## src/rtl/single_fp_pkg.sv

```systemverilog
// Shared IEEE-754 single-precision definitions for the sqrt stream wrapper:
// operand classes, special encodings and the operand classifier.
package single_fp_pkg;

  localparam int EXP_W  = 8;
  localparam int FRAC_W = 23;

  localparam logic [31:0] FP_QNAN    = 32'h7FC00000;
  localparam logic [31:0] FP_POS_INF = 32'h7F800000;

  typedef enum logic [2:0] {
    ZERO   = 3'd0,
    DENORM = 3'd1,
    INF    = 3'd2,
    NAN    = 3'd3,
    NEG    = 3'd4,
    NORMAL = 3'd5
  } fp_class_t;

  // Payload keeps the NaN fraction below the quiet bit so it can be re-emitted.
  typedef struct packed {
    logic                  valid;
    fp_class_t             cls;
    logic                  sign;
    logic [FRAC_W-2:0]     payload;
  } cls_pipe_t;

  // Denormals take priority over the sign test so -denorm flushes to -0.
  function automatic fp_class_t fp_classify(input logic [31:0] a);
    logic [EXP_W-1:0]  exp_s;
    logic [FRAC_W-1:0] frac_s;
    fp_class_t         cls_s;
    exp_s  = a[30:23];
    frac_s = a[22:0];
    if (exp_s == 8'h00) begin
      cls_s = (frac_s == 23'd0) ? ZERO : DENORM;
    end else if (exp_s == 8'hFF && frac_s != 23'd0) begin
      cls_s = NAN;
    end else if (a[31]) begin
      cls_s = NEG;
    end else if (exp_s == 8'hFF) begin
      cls_s = INF;
    end else begin
      cls_s = NORMAL;
    end
    return cls_s;
  endfunction

endpackage

```

## src/rtl/sqrt_result_fifo.sv

```systemverilog
// Result FIFO with a registered output stage; an empty FIFO forwards a write
// straight into the output register so data appears on the next cycle.
module sqrt_result_fifo #(
  parameter int DEPTH = 16,
  parameter int WIDTH = 33
) (
  input  logic             clk,
  input  logic             rstn,
  input  logic             wr_en,
  input  logic [WIDTH-1:0] wr_data,
  input  logic             rd_en,
  output logic             rd_valid,
  output logic [WIDTH-1:0] rd_data,
  output logic             full,
  output logic             empty
);

  localparam int PTR_W = $clog2(DEPTH);
  localparam int CNT_W = $clog2(DEPTH + 1);

  logic [WIDTH-1:0] mem_q [DEPTH];
  logic [PTR_W-1:0] wr_ptr_q, wr_ptr_d;
  logic [PTR_W-1:0] rd_ptr_q, rd_ptr_d;
  logic [CNT_W-1:0] mem_cnt_q, mem_cnt_d;
  logic             out_valid_q, out_valid_d;
  logic [WIDTH-1:0] out_data_q, out_data_d;

  logic mem_empty_s, load_s, bypass_s, mem_we_s, mem_re_s;

  always_comb begin
    mem_empty_s = (mem_cnt_q == '0);
    load_s      = (!out_valid_q || rd_en) && (!mem_empty_s || wr_en);
    bypass_s    = load_s && mem_empty_s;
    mem_we_s    = wr_en && !bypass_s;
    mem_re_s    = load_s && !mem_empty_s;

    wr_ptr_d = mem_we_s ? wr_ptr_q + PTR_W'(1) : wr_ptr_q;
    rd_ptr_d = mem_re_s ? rd_ptr_q + PTR_W'(1) : rd_ptr_q;

    case ({mem_we_s, mem_re_s})
      2'b10:   mem_cnt_d = mem_cnt_q + CNT_W'(1);
      2'b01:   mem_cnt_d = mem_cnt_q - CNT_W'(1);
      default: mem_cnt_d = mem_cnt_q;
    endcase

    if (load_s) begin
      out_valid_d = 1'b1;
      out_data_d  = bypass_s ? wr_data : mem_q[rd_ptr_q];
    end else begin
      out_valid_d = rd_en ? 1'b0 : out_valid_q;
      out_data_d  = out_data_q;
    end
  end

  always_ff @(posedge clk or negedge rstn) begin
    if (!rstn) begin
      wr_ptr_q    <= '0;
      rd_ptr_q    <= '0;
      mem_cnt_q   <= '0;
      out_valid_q <= 1'b0;
      out_data_q  <= '0;
    end else begin
      wr_ptr_q    <= wr_ptr_d;
      rd_ptr_q    <= rd_ptr_d;
      mem_cnt_q   <= mem_cnt_d;
      out_valid_q <= out_valid_d;
      out_data_q  <= out_data_d;
    end
  end

  // Storage needs no reset: only entries below mem_cnt_q are ever read.
  always_ff @(posedge clk) begin
    if (mem_we_s) begin
      mem_q[wr_ptr_q] <= wr_data;
    end
  end

  assign rd_valid = out_valid_q;
  assign rd_data  = out_data_q;
  assign full     = (mem_cnt_q == CNT_W'(DEPTH));
  assign empty    = !out_valid_q && mem_empty_s;

endmodule

```

## src/rtl/single_sqrt_stream.sv

```systemverilog
// Valid/ready wrapper around the non-stalling single-precision sqrt core.
// Optional SQRT_STREAM_STATS_EN adds saturating pop / invalid-pop counters.
module single_sqrt_stream
  import single_fp_pkg::*;
#(
  parameter int LATENCY = 15,
  parameter int DEPTH   = 16,
  parameter int CNT_W   = $clog2(DEPTH + 1)
) (
  input  logic        clk,
  input  logic        rstn,
  input  logic        s_valid,
  output logic        s_ready,
  input  logic [31:0] s_data,
  output logic        sq_in_valid,
  output logic [31:0] sq_a,
  input  logic        sq_out_valid,
  input  logic [31:0] sq_c,
  output logic        m_valid,
  input  logic        m_ready,
  output logic [31:0] m_data,
  output logic        m_invalid
`ifdef SQRT_STREAM_STATS_EN
  ,
  output logic [15:0] stat_ops,
  output logic [15:0] stat_invalid
`endif
);

  logic             accept_s, pop_s;
  logic             ready_en_q, ready_en_d;
  logic [CNT_W-1:0] count_q, count_d;
  cls_pipe_t        pipe_q [LATENCY];
  cls_pipe_t        pipe_d [LATENCY];
  cls_pipe_t        tail_s;
  logic [31:0]      patch_data_s;
  logic             patch_inv_s;
  logic             fifo_full_s, fifo_empty_s;

  // ready_en_q holds s_ready low while rstn is asserted.
  assign s_ready     = ready_en_q && (count_q < CNT_W'(DEPTH));
  assign accept_s    = s_valid && s_ready;
  assign sq_in_valid = accept_s;
  assign sq_a        = s_data;
  assign pop_s       = m_valid && m_ready;
  assign tail_s      = pipe_q[LATENCY-1];

  always_comb begin
    ready_en_d = 1'b1;
    case ({accept_s, pop_s})
      2'b10:   count_d = count_q + CNT_W'(1);
      2'b01:   count_d = count_q - CNT_W'(1);
      default: count_d = count_q;
    endcase
    pipe_d[0] = '{valid:   accept_s,
                  cls:     fp_classify(s_data),
                  sign:    s_data[31],
                  payload: s_data[FRAC_W-2:0]};
    for (int i = 1; i < LATENCY; i++) begin
      pipe_d[i] = pipe_q[i-1];
    end
  end

  always_ff @(posedge clk or negedge rstn) begin
    if (!rstn) begin
      ready_en_q <= 1'b0;
      count_q    <= '0;
      for (int i = 0; i < LATENCY; i++) begin
        pipe_q[i] <= '0;
      end
    end else begin
      ready_en_q <= ready_en_d;
      count_q    <= count_d;
      for (int i = 0; i < LATENCY; i++) begin
        pipe_q[i] <= pipe_d[i];
      end
    end
  end

  // -INF is classed NEG, so the INF arm only ever sees +INF.
  always_comb begin
    patch_data_s = sq_c;
    patch_inv_s  = 1'b0;
    case (tail_s.cls)
      ZERO, DENORM: patch_data_s = {tail_s.sign, 31'd0};
      INF:          patch_data_s = FP_POS_INF;
      NEG: begin
        patch_data_s = FP_QNAN;
        patch_inv_s  = 1'b1;
      end
      NAN:          patch_data_s = {tail_s.sign, 8'hFF, 1'b1, tail_s.payload};
      default:      patch_data_s = sq_c;
    endcase
  end

  sqrt_result_fifo #(
    .DEPTH (DEPTH),
    .WIDTH (33)
  ) u_fifo (
    .clk      (clk),
    .rstn     (rstn),
    .wr_en    (sq_out_valid),
    .wr_data  ({patch_inv_s, patch_data_s}),
    .rd_en    (pop_s),
    .rd_valid (m_valid),
    .rd_data  ({m_invalid, m_data}),
    .full     (fifo_full_s),
    .empty    (fifo_empty_s)
  );

`ifdef SQRT_STREAM_STATS_EN
  logic [15:0] stat_ops_q, stat_ops_d;
  logic [15:0] stat_inv_q, stat_inv_d;

  always_comb begin
    stat_ops_d = stat_ops_q;
    stat_inv_d = stat_inv_q;
    if (pop_s && stat_ops_q != 16'hFFFF) begin
      stat_ops_d = stat_ops_q + 16'd1;
    end else begin
      stat_ops_d = stat_ops_q;
    end
    if (pop_s && m_invalid && stat_inv_q != 16'hFFFF) begin
      stat_inv_d = stat_inv_q + 16'd1;
    end else begin
      stat_inv_d = stat_inv_q;
    end
  end

  always_ff @(posedge clk or negedge rstn) begin
    if (!rstn) begin
      stat_ops_q <= 16'd0;
      stat_inv_q <= 16'd0;
    end else begin
      stat_ops_q <= stat_ops_d;
      stat_inv_q <= stat_inv_d;
    end
  end

  assign stat_ops     = stat_ops_q;
  assign stat_invalid = stat_inv_q;
`endif

  tail_valid_a: assert property (@(posedge clk) disable iff (!rstn)
    sq_out_valid == tail_s.valid)
    else $error("sq_out_valid disagrees with class pipeline tail");

  fifo_overflow_a: assert property (@(posedge clk) disable iff (!rstn)
    !(sq_out_valid && fifo_full_s))
    else $error("result fifo written while full");

  fifo_underflow_a: assert property (@(posedge clk) disable iff (!rstn)
    !(pop_s && fifo_empty_s))
    else $error("result fifo popped while empty");

endmodule

```

## config.mk

```make
export PLATFORM = asap7
export DESIGN_NAME = single_sqrt_stream
export DESIGN_NICKNAME = d
export VERILOG_FILES = /design/src/rtl/single_fp_pkg.sv /design/src/rtl/sqrt_result_fifo.sv /design/src/rtl/single_sqrt_stream.sv
export SDC_FILE = /design/constraint.sdc
export NUM_CORES = 1
export LEC_CHECK = 0
export BUFFER_PORTS_ARGS = -buffer_cell BUFx2_ASAP7_75t_R
export CORE_ASPECT_RATIO = 0.6
export CORE_UTILIZATION = 55
export CORNER = TC
export DETAILED_ROUTE_END_ITERATION = 16
export PLACE_DENSITY = 0.74
export SYNTH_ARGS = -nofsm -noshare
export SYNTH_HDL_FRONTEND = slang
export SYNTH_SLANG_ARGS = --single-unit
```

## constraint.sdc

```tcl
# times in ps, capacitances in fF
create_clock -name clk -period 440 [get_ports clk]
set_clock_uncertainty 10 [all_clocks]
set_input_delay 66 -clock clk [delete_from_list [all_inputs] [get_ports clk]]
set_output_delay 66 -clock clk [all_outputs]
set_load 0.5 [all_outputs]
```

### Word-level counts from Yosys, hierarchy flattened

Memories as Yosys holds them, arrays and structs flattened.
Index checks and enable logic that the tools add are counted.

| word-level totals | value |
|---|---|
| latch bits | 0 |
| memory bits (writable) | 528 |
| memories kept | 1 |
| output and inout bits | 68 |
| bits in read-only memories | 0 |
| bits in registers | 443 |
| bits of input ports | 69 |

| cells by class | value |
|---|---|
| mux-type cells | 14 |
| magnitude comparators | 1 |
| divide/modulo/power cells | 0 |
| multiply operators | 0 |
| $add $sub $neg | 6 |
| shift operators | 0 |
| equality and inequality tests | 9 |
| bitwise operators | 0 |
| reduce and logical (&&, ||, !) cells | 22 |

Memories:

| name | depth | width | read ports | clocked after memory_dff | write ports | RTL line | text |
|---|---|---|---|---|---|---|---|
| u_fifo.mem_q | 16 | 33 | 1 | 0 | 1 | sqrt_result_fifo.sv:21 | `logic [WIDTH-1:0] mem_q [DEPTH];` |

Operator list:

| kind | number |
|---|---|
| $pmux W32 S4 | 1 |
| $mux W33 | 1 |
| $logic_not A23 Y1 | 1 |
| $reduce_bool A23 Y1 | 1 |
| $pmux W5 S2 | 2 |
| $mux W3 | 4 |
| $add A5 B1 Y5 const B | 2 |
| $sub A5 B1 Y5 const B | 2 |
| $add A4 B1 Y4 const B | 2 |
| $eq A8 B8 Y1 const B | 1 |
| $logic_and A1 B1 Y1 | 8 |
| $logic_not A8 Y1 | 1 |
| $eq A3 B2 Y1 const B | 2 |
| $mux W1 | 6 |
| $reduce_bool A2 Y1 | 3 |
| $logic_not A5 Y1 | 1 |
| $lt A5 B5 Y1 const B | 1 |
| $eq A2 B1 Y1 const B | 2 |
| $eq A2 B2 Y1 const B | 2 |
| $eq A3 B1 Y1 const B | 1 |
| $eq A3 B3 Y1 const B | 1 |
| $logic_not A1 Y1 | 3 |
| $logic_not A3 Y1 | 1 |
| $logic_or A1 B1 Y1 | 2 |
| $reduce_or A2 Y1 | 1 |

### Longest topological paths before layout

Gate-level depths: netlist of the first run.

| depth | value |
|---|---|
| depth in word-level cells | 9 |
| depth in mapped cells | 11 |

### Cells and area by module

A second synthesis of the first run with hierarchy kept.

| unflattened totals | value |
|---|---|
| cell total of the unflattened synthesis | 3794 |
| area, all modules | 569.539 um2 |

By module, submodules not included:

| module | times used | area each (um2) | cells an instance | seq. area each (um2) |
|---|---|---|---|---|
| sqrt_result_fifo | 1 | 389.796 | 2880 | 171.782 |
| single_sqrt_stream | 1 | 179.742 | 914 | 150.116 |

### Worst setup path before layout of the first run

Ideal clock, no wire load.

| timing path | value |
|---|---|
| kind | flip-flop to flip-flop |
| from | register u_fifo.mem_cnt_q[3] |
| to | register u_fifo.mem_cnt_q[3] |
| library setup time | 18.9 ps |
| arrival | 347.5 ps |
| slack | 63.6 ps |
| clock period less this slack | 376.4 ps |
| cell stages (with the launch flop) | 10 |
| cells stage by stage | DFFASRHQNx1 AND5x2 OR2x2 NOR2x1 FAx1 INVx1 FAx1 NOR2x1 AO21x1 XNOR2x2 |

| on the way | value |
|---|---|
| longest elaborated chain between the ends | 9 |
| elaborated cells on any way between the ends | 14 |
| those cells by class | add/sub: 2; eq/ne: 2; mux: 1; reduce/logical: 9 |

RTL lines:

| what | RTL line | text |
|---|---|---|
| start: declaration | sqrt_result_fifo.sv:24 | `logic [CNT_W-1:0] mem_cnt_q, mem_cnt_d;` |
| start signal: assignment | sqrt_result_fifo.sv:65 | `mem_cnt_q <= mem_cnt_d;` |
| $logic_not A5 Y1 | sqrt_result_fifo.sv:31 | `mem_empty_s = (mem_cnt_q == '0);` |
| $logic_not A1 Y1 | sqrt_result_fifo.sv:32, sqrt_result_fifo.sv:35 |  |
| $logic_or A1 B1 Y1 | sqrt_result_fifo.sv:32 | `load_s = (!out_valid_q \|\| rd_en) && (!mem_empty_s \|\| wr_en);` |
| $logic_and A1 B1 Y1 | sqrt_result_fifo.sv:32 |  |
| $logic_and A1 B1 Y1 | sqrt_result_fifo.sv:33 | `bypass_s = load_s && mem_empty_s;` |
| $logic_not A1 Y1 | sqrt_result_fifo.sv:34 | `mem_we_s = wr_en && !bypass_s;` |
| $logic_and A1 B1 Y1 | sqrt_result_fifo.sv:34 |  |
| $eq A2 B1 Y1 / $eq A2 B2 Y1 (equally long branches) | sqrt_result_fifo.sv:40 | `case ({mem_we_s, mem_re_s})` |
| $pmux W5 S2 / $reduce_bool A2 Y1 (equally long branches) | n/a |  |

Parallel ways exist; a longest one is shown, timed or not.
A chain may end at the register's enable or synchronous reset.

### Worst setup path after layout of the first run

| timing path | value |
|---|---|
| from | register u_fifo.rd_ptr_q[0] |
| to | register u_fifo.out_data_q[14], in the netlist u_fifo.rd_data[14] |

| on the way | value |
|---|---|
| longest elaborated chain between the ends | 2 |

RTL lines:

| what | RTL line | text |
|---|---|---|
| start: declaration | sqrt_result_fifo.sv:23 | `logic [PTR_W-1:0] rd_ptr_q, rd_ptr_d;` |
| start signal: assignment | sqrt_result_fifo.sv:64 | `rd_ptr_q <= rd_ptr_d;` |
| $mem_v2 Z16 W33 | n/a |  |
| $mux W33 | sqrt_result_fifo.sv:48 | `out_data_d = bypass_s ? wr_data : mem_q[rd_ptr_q];` |
| end signal: assignment | sqrt_result_fifo.sv:67 | `out_data_q <= out_data_d;` |
| end: declaration | sqrt_result_fifo.sv:26 | `logic [WIDTH-1:0] out_data_q, out_data_d;` |

Every way passes these cells.

==> results of run 1 <==
-- routing by layer --
metal | track usage, % | wire length, um | up-vias
M5 | 1.25 | 191 | 2
M1 | - | - | 13171
M3 | 22.1 | 5350 | 2675
M6 | 0 | 0 | 0
M2 | 31.6 | 4460 | 20173
M7 | 0 | 0 | -
M4 | 2.71 | 1680 | 231
-- kinds of logic after synthesis --
kind of cell	Yosys count	share of synthesized area (%)
xor+xnor	12	0.336
flops	971	56.2
buf+inv	1056	10.2
compound gates	1268	23.0
fa+ha+maj	4	0.143
other cells	1	0.00764
simple gates	647	10.1
-- Yosys cell counts, types with 22 or more instances --
cell	count
AO21x1	337
AO32x1	22
BUFx2	280
BUFx3	50
DFFASRHQNx1	443
DFFHQNx1	528
INVx1	708
NAND2x1	544
NOR2x1	40
OA211x2	261
OA21x2	574
OA33x2	64
-- power groups by stage --
stage               clock network (W)  registers [W]  logic (W)
finish                        0.00173        0.00432    0.00421
detailed placement                  0        0.00440    0.00413
floorplan                           0        0.00435    0.00370
global route                  0.00180        0.00436    0.00438
global placement                    0        0.00440    0.00410
CTS                           0.00173        0.00432    0.00416
-- flip-flops by register name, indices dropped and copies added, names as in the netlist, 4 cells and up --
name / count
pipe_q: 26
u_fifo.mem_q: 528
u_fifo.mem_cnt_q: 5
count_q: 5
pipe_d: 364
u_fifo.wr_ptr_q: 4
u_fifo.rd_data: 33
u_fifo.rd_ptr_q: 4
-- critical path: stages, from the launching register on --
cell and delay [ps]:
DFFASRHQNx1 72, BUFx6f 49, OA211x2 109, OA33x2 41, AO21x1 24, AO21x1 22
-- cell usage in the layout (no fill, tap or decap), types with 5 or more instances in the layout --
master       count
INVx1          707
OA21x2         574
NAND2x1        544
DFFHQNx1       528
TIEHIx1        444
DFFASRHQNx1    443
AO21x1         337
OA211x2        261
BUFx2          237
OA33x2          64
BUFx3           56
NOR2x1          40
BUFx16f         40
BUFx6f          34
AO32x1          22
BUFx10          19
NAND2x2         14
AND2x2          10
AND3x1          10
XNOR2x2         10
BUFx8           10
AND4x1           8
OR4x1            6
AOI21x1          5
INVx3            5
-- layout make-up --
class	count	area [um2]
Multi-Input combinational cell	1931	192
Tap cell	231	6.74
Clock inverter	12	1.15
Clock buffer	70	17.7
Sequential cell	971	322
Tie cell	444	19.4
Inverter	708	31.0
Timing Repair Buffer	329	28.9
Fill cell	4963	415
-- metrics by stage --
step,utilization (%),cell area (um2),cells,hold slack [ps],setup WS [ps]
5_1_grt,59.9,619,4696,1.49,21.9
4_1_cts,59.9,619,4696,0.121,37.7
2_1_floorplan,-,592,4402,34.8,63.6
6_report,59.9,619,4696,6.87,15.0
3_3_place_gp,57.4,593,4520,36.6,48.1
3_5_place_dp,57.4,593,4520,36.9,43.0
-- path summary, 6_finish.rpt --
path / cells after the start / from / slack (ps) / endpoint
worst max-delay path: 5 / u_fifo.rd_ptr_q[0] / 15 / u_fifo.rd_data[14]
worst min-delay path: 4 / s_data[11] / 7 / pipe_d[362]
worst max register to register: 5 / u_fifo.rd_ptr_q[0] / 15 / u_fifo.rd_data[14]
worst min register to register: 1 / pipe_d[359] / 25 / pipe_d[332]
max in group asynchronous: 5 / rstn / 229 / pipe_d[271]
min in group asynchronous: 4 / rstn / 8 / pipe_d[90]
==> results.toml, run 1 <==
[run_status]
outcome = "finished, final reports clean"

[power]
ir_drop_v = 0.00968
power_density_nw_per_um2 = 16600
p_int_w = 0.00699
p_sw_w = 0.00327
combPwrFrac_pct = 41.0
power.share.switching_pct = 31.9
p_leak_nw = 444
p_seq_share_pct = 42.1
power_w = 0.0103
p_clk_share_pct = 16.9

[placed_design]
numPortBuffers = 136
hpwl_um = 6970
globalplace.congestion = 0.572

[synthesis]
async_flop_share_pct = 45.6
ys_seq_area_share_pct = 56.2
yosysWarnings = 1
netlist.area_leader.share_pct = 29.3
netlist-cell-type-count = 32
synthTopCellsByArea = "DFFASRHQNx1, DFFHQNx1, OA21x2"
ys_ff_latch = 971
synth_top_cell_by_area = "DFFASRHQNx1"
synth_cells = 3959
avgSynthCellArea_um2 = 0.145
synthFlopType = "DFFHQNx1"
synthesis.area_um2 = 573

[floorplanning]
rows = 92
die-area_um2 = 1180
io_pins = 137
core_region_area_um2 = 1030
initial_utilization_pct = 55.4
die_y_um = 27.0
dieWidth_um = 43.7

[worst_setup_path]
arrival_ps = 505
end_kind = "flop"
path_class = "flop to flop"
start_kind = "flop"
crit_path_max_fanout = 137
cp_data_required_time_ps = 520

[cells_and_area]
num_antenna_cells = 0
areaGrowthSynthToFinish_pct = 8.11
drive_above_1_share_pct = 30.3
fin_nets = 4502

[routing]
drt-pass1-iter-count = 4
drt_iter0_markers = 1290
drc = 0
via_per_inst = 7.72
wl_per_cell_um = 2.49
routed_wl_um = 11700
antenna_left = 0
via_count = 36252

[sta]
setup_tns_ps = 0
worst_pin_slew_ps = 307
finalSetupViolCount = 0
hold_viol_final = 0
final.period_utilization_pct = 96.6
rsz0062_at_grt = "false"
max_slew_margin_pct = 4.21
drv_slew = 0
min_period_ps = 425
timing.fmax_mhz = 2350

[clocking]
cts_setup_buffers = 0
cts_made_buffers = 44
insertion_delay_ps = 104
cts_buffer_depth = 3
cts_hold_buf = 94
clkTransAtPathRegs_ps = 19
cts_tree = "done"
root_buffer = "BUFx8"
cts_sinks = 971
htreeDepth = 2

[global_routing]
grt_max_degree = 158
grt_usage_pct = 11.7
overflow = 0
grt_pass1_vias = 31393
grt_pass1_wl_um = 17600

[hold_path]
hold_class = "primary input to flop"

[job]
cap_violations = 0
(Power assumes the default switching activity.)
==> run 2: changes to the inputs <==
Settings changed: RECOVER_POWER set to 100.
==> results.toml, run 2 (synthesized netlist as in run 1, its figures left out) <==
[run_status]
outcome = "finished, violations left"
violations = "max-slew violations"

[worst_setup_path]
crit_path_max_fanout = 137
cp_slowest_stage_delay_ps = 114
crit_slowest_cell = "OA211x2"
path_class = "flop to flop"
cp_data_required_time_ps = 520
arrival_ps = 519
start_kind = "flop"
crit_path_frequent_cell = "AO21x1"
crit_path_cell_trace = "BUFx6f > OA211x2 > OA33x2 > AO21x1 > AO21x1"
end_kind = "flop"
r2r_slack_ps = 1

[clocking]
root_buffer = "BUFx8"
cts_tree = "done"
cts_setup_buffers = 0
cts_sinks = 971
clkTransAtPathRegs_ps = 19
cts_made_buffers = 44
htreeDepth = 2
cts_buffer_depth = 3
insertion_delay_ps = 106

[global_routing]
grt_usage_pct = 11.7
grt_max_degree = 158
grt_pass1_vias = 31393
grt_pass1_wl_um = 17600
overflow = 0

[placed_design]
placed_cells = 4520
hpwl_um = 6970
numPortBuffers = 136
globalplace.congestion = 0.572

[sta]
finalSetupViolCount = 0
drv_slew = 205
min_period_ps = 439
hold_viol_final = 0
worst_pin_slew_ps = 418
max_slew_margin_pct = -30.5
setup_tns_ps = 0
timing.fmax_mhz = 2280
rsz0062_at_grt = "false"
final.period_utilization_pct = 99.8

[floorplanning]
rows = 92
dieWidth_um = 43.7
core_region_area_um2 = 1030
io_pins = 137
die_y_um = 27.0
die-area_um2 = 1180
initial_utilization_pct = 55.4

[power]
ir_drop_v = 0.00967
power_density_nw_per_um2 = 16600
p_leak_nw = 439

[cells_and_area]
fin_nets = 4502
fillers = 4990
finalNonFillerCells = 4696
areaGrowthSynthToFinish_pct = 7.75
num_antenna_cells = 0
largest-register = "u_fifo.mem_q"
final_common_cell = "INVx1"
layout_common_cells = "INVx1, OA21x2, NAND2x1, DFFHQNx1, TIEHIx1"
largest_reg_flops = 528
drive_above_1_share_pct = 30.2

[routing]
drc = 0
antenna_left = 0
wl_per_cell_um = 2.49
via_count = 36376
via_per_inst = 7.75
drt-pass1-iter-count = 4
routed_wl_um = 11700
drt_iter0_markers = 1306

[hold_path]
hold_class = "primary input to flop"

[job]
cap_violations = 0
[run 2: stage by stage]
stage          setup WS [ps]  util (%)  hold slack [ps]  power [W]  area [um2]
6_report                1.01      59.7             7.30     0.0102         617
5_1_grt                 11.7      59.7             1.49     0.0105         617
4_1_cts                 37.7      59.9            0.121     0.0102         619
3_5_place_dp            43.0      57.4             36.9    0.00853         593
3_3_place_gp            48.1      57.4             36.6    0.00850         593
2_1_floorplan           63.6         -             34.8    0.00805         592
[run 2: power by group]
group | switching [W] | total, W | internal [W]
registers | 0.000469 | 0.00432 | 0.00385
clock network | 0.000877 | 0.00173 | 0.000853
logic | 0.00192 | 0.00420 | 0.00228
total | 0.00327 | 0.0102 | 0.00698
[run 2: area by class of cell]
type	count	area, um2	area share [%]
well taps	231	6.74	1.09
tie cells	444	19.4	3.15
flip-flops and latches	971	322	52.2
repair buffers	329	27.1	4.40
inverters	708	31.0	5.02
multi-input cells	1931	192	31.1
clock inverters	12	1.15	0.187
clock buffers	70	17.7	2.87
[run 2: worst paths after layout]
kind | startpoint | to | depth (start not counted)
max | u_fifo.rd_ptr_q[0] | u_fifo.rd_data[14] | 5
min | s_data[11] | pipe_d[362] | 4
max reg2reg | u_fifo.rd_ptr_q[0] | u_fifo.rd_data[14] | 5
min reg2reg | pipe_d[359] | pipe_d[332] | 1
max in group asynchronous | rstn | pipe_d[271] | 5
min in group asynchronous | rstn | pipe_d[90] | 4
[run 2: what timing repair did]
action,4_1_cts,5_1_grt
hold buffers,94,0
endpoints found under the setup margin,0,0
hold endpoints to repair,142,0
[run 2: layer usage]
layer  global-route usage (%)  wire (um)
M7                          0          0
M6                          0          0
M5                       1.25        196
M4                       2.71       1680
M3                       22.1       5340
M2                       31.6       4480
[run 2: worst max-delay path: cells and delay by family, from the launching register on]
family / cells / cell delay [ps]
DFF: 1 / 72
AOI/OAI and AO/OA: 4 / 201
buffers and inverters: 1 / 47
==> run 3: changes to the inputs <==
Settings changed: CORE_UTILIZATION 55 to 60, PLACE_DENSITY 0.74 to 0.8.
==> results.toml, run 3 (synthesized netlist as in run 1, its figures left out) <==
[sta]
timing.fmax_mhz = 2120
max_slew_margin_pct = -26.9
drv_slew = 350
worst_pin_slew_ps = 406
hold_viol_final = 0
min_period_ps = 472
setup_ws_ps = -32.3
final.period_utilization_pct = 107
rsz0062_at_grt = "false"
finalSetupViolCount = 7

[power]
combPwrFrac_pct = 40.9
power_w = 0.0102
p_clk_share_pct = 16.9
power.share.switching_pct = 32.1
p_int_w = 0.00695
p_sw_w = 0.00328
p_leak_nw = 440
ir_drop_v = 0.00797
power_density_nw_per_um2 = 16500
p_seq_share_pct = 42.2

[placed_design]
globalplace.congestion = 0.566
placed_area_um2 = 594
numPortBuffers = 136
placed_cells = 4518
hpwl_um = 6950

[clocking]
cts_setup_buffers = 0
cts_buffer_depth = 3
root_buffer = "BUFx8"
cts_hold_buf = 94
htreeDepth = 2
insertion_delay_ps = 105
cts_sinks = 971
clkTransAtPathRegs_ps = 20
cts_tree = "done"
cts_made_buffers = 44

[global_routing]
grt_usage_pct = 12.6
grt_pass1_wl_um = 17600
grt_max_degree = 138
grt_pass1_vias = 31987
grt-busiest-layer = "M2"
overflow = 0
grt_use_m2_pct = 32.9
m3_usage_pct = 24.8
use_m4_pct = 2.92

[job]
cap_violations = 0

[cells_and_area]
areaGrowthSynthToFinish_pct = 7.97
drive_above_1_share_pct = 30.3
final_common_cell = "INVx1"
finalNonFillerCells = 4696
largest-register = "u_fifo.mem_q"
num_antenna_cells = 0
largest_reg_flops = 528
layout_common_cells = "INVx1, OA21x2, NAND2x1, DFFHQNx1, TIEHIx1"
final_area_um2 = 618
fin_nets = 4512

[worst_setup_path]
r2r-end = "u_fifo.rd_data[16]"
r2r_slack_ps = -32
crit_start = "u_fifo.rd_ptr_q[1]"
reg2regPathDepth = 6
crit_path_max_fanout = 134
r2r_start = "u_fifo.rd_ptr_q[1]"
start_kind = "flop"
arrival_ps = 552
end_kind = "flop"
path_class = "flop to flop"
cp_data_required_time_ps = 520

[routing]
via_count = 36333
antenna_left = 0
drt_iter0_markers = 1119
drc = 0
via_per_inst = 7.74
routed_wl_um = 11600
wl_per_cell_um = 2.47
drt-pass1-iter-count = 4

[floorplanning]
die-area_um2 = 1090
rows = 88
io_pins = 137
initial_utilization_pct = 60.5
die_y_um = 25.9
dieWidth_um = 41.9
core_region_area_um2 = 947

[hold_path]
hold_path_end = "pipe_d[368]"
hold_class = "primary input to flop"
hold_start = "s_data[17]"
hold_depth = 4

[run_status]
violations = "max-slew violations, negative setup slack"
outcome = "finished, violations left"
==> run 3: layer usage <==
| metal | part of all wire [%] | routed length (um) |
|---|---|---|
| M2 | 36 | 4180 |
| M3 | 47 | 5480 |
| M4 | 15 | 1740 |
| M5 | 1.9 | 217 |
| M6 | 0.043 | 5 |
| M7 | 0 | 0 |
==> run 3: power by group through the flow <==
stage                     Combinational, W  Clock (W)  Sequential (W)
after floorplan                    0.00370          0         0.00435
after global placement             0.00407          0         0.00440
after detailed placement           0.00411          0         0.00440
after CTS                          0.00414    0.00173         0.00432
after global routing               0.00434    0.00180         0.00436
final                              0.00419    0.00173         0.00432
==> run 3: worst max-delay path: stages, from the launching register on <==
cell	delay, ps
DFFASRHQNx1	62
BUFx6f	30
BUFx24	44
OA211x2	95
OA33x2	43
AO21x1	24
AO21x1	22
==> run 3: through the flow <==
| step | setup TNS [ps] | setup slack, ps | util, % | hold slack [ps] |
|---|---|---|---|---|
| 6_report | -172 | -32.3 | 65.3 | 8.66 |
| 5_1_grt | 0 | 10.0 | 65.3 | 0.0554 |
| 4_1_cts | 0 | 42.0 | 65.6 | 0.320 |
| 3_5_place_dp | 0 | 48.6 | 62.7 | 36.9 |
| 3_3_place_gp | 0 | 56.0 | 62.7 | 36.6 |
| 2_1_floorplan | 0 | 63.6 | - | 34.8 |
==> run 3: cell type report <==
type                            count  area (um2)
Tie cell                          444        19.4
Clock buffer                       60        16.7
Clock inverter                     22        3.08
Inverter                          708        31.0
Multi-Input combinational cell   1931         192
Sequential cell                   971         322
Timing Repair Buffer              339        27.9
Fill cell                        4324         328
Tap cell                          221        6.44
==> run 3: how the worst max path moves through the flow <==
| stage | endpoint | slack, ps | depth (start not counted) |
|---|---|---|---|
| floorplan | u_fifo.mem_cnt_q[3] | 64 | 9 |
| finish | u_fifo.rd_data[16] | -32 | 6 |
| global placement | u_fifo.mem_q[3][14] | 56 | 7 |
| global route | u_fifo.rd_data[18] | 10 | 6 |
| CTS | u_fifo.mem_cnt_q[3] | 42 | 9 |
| detailed placement | u_fifo.mem_q[11][32] | 49 | 7 |
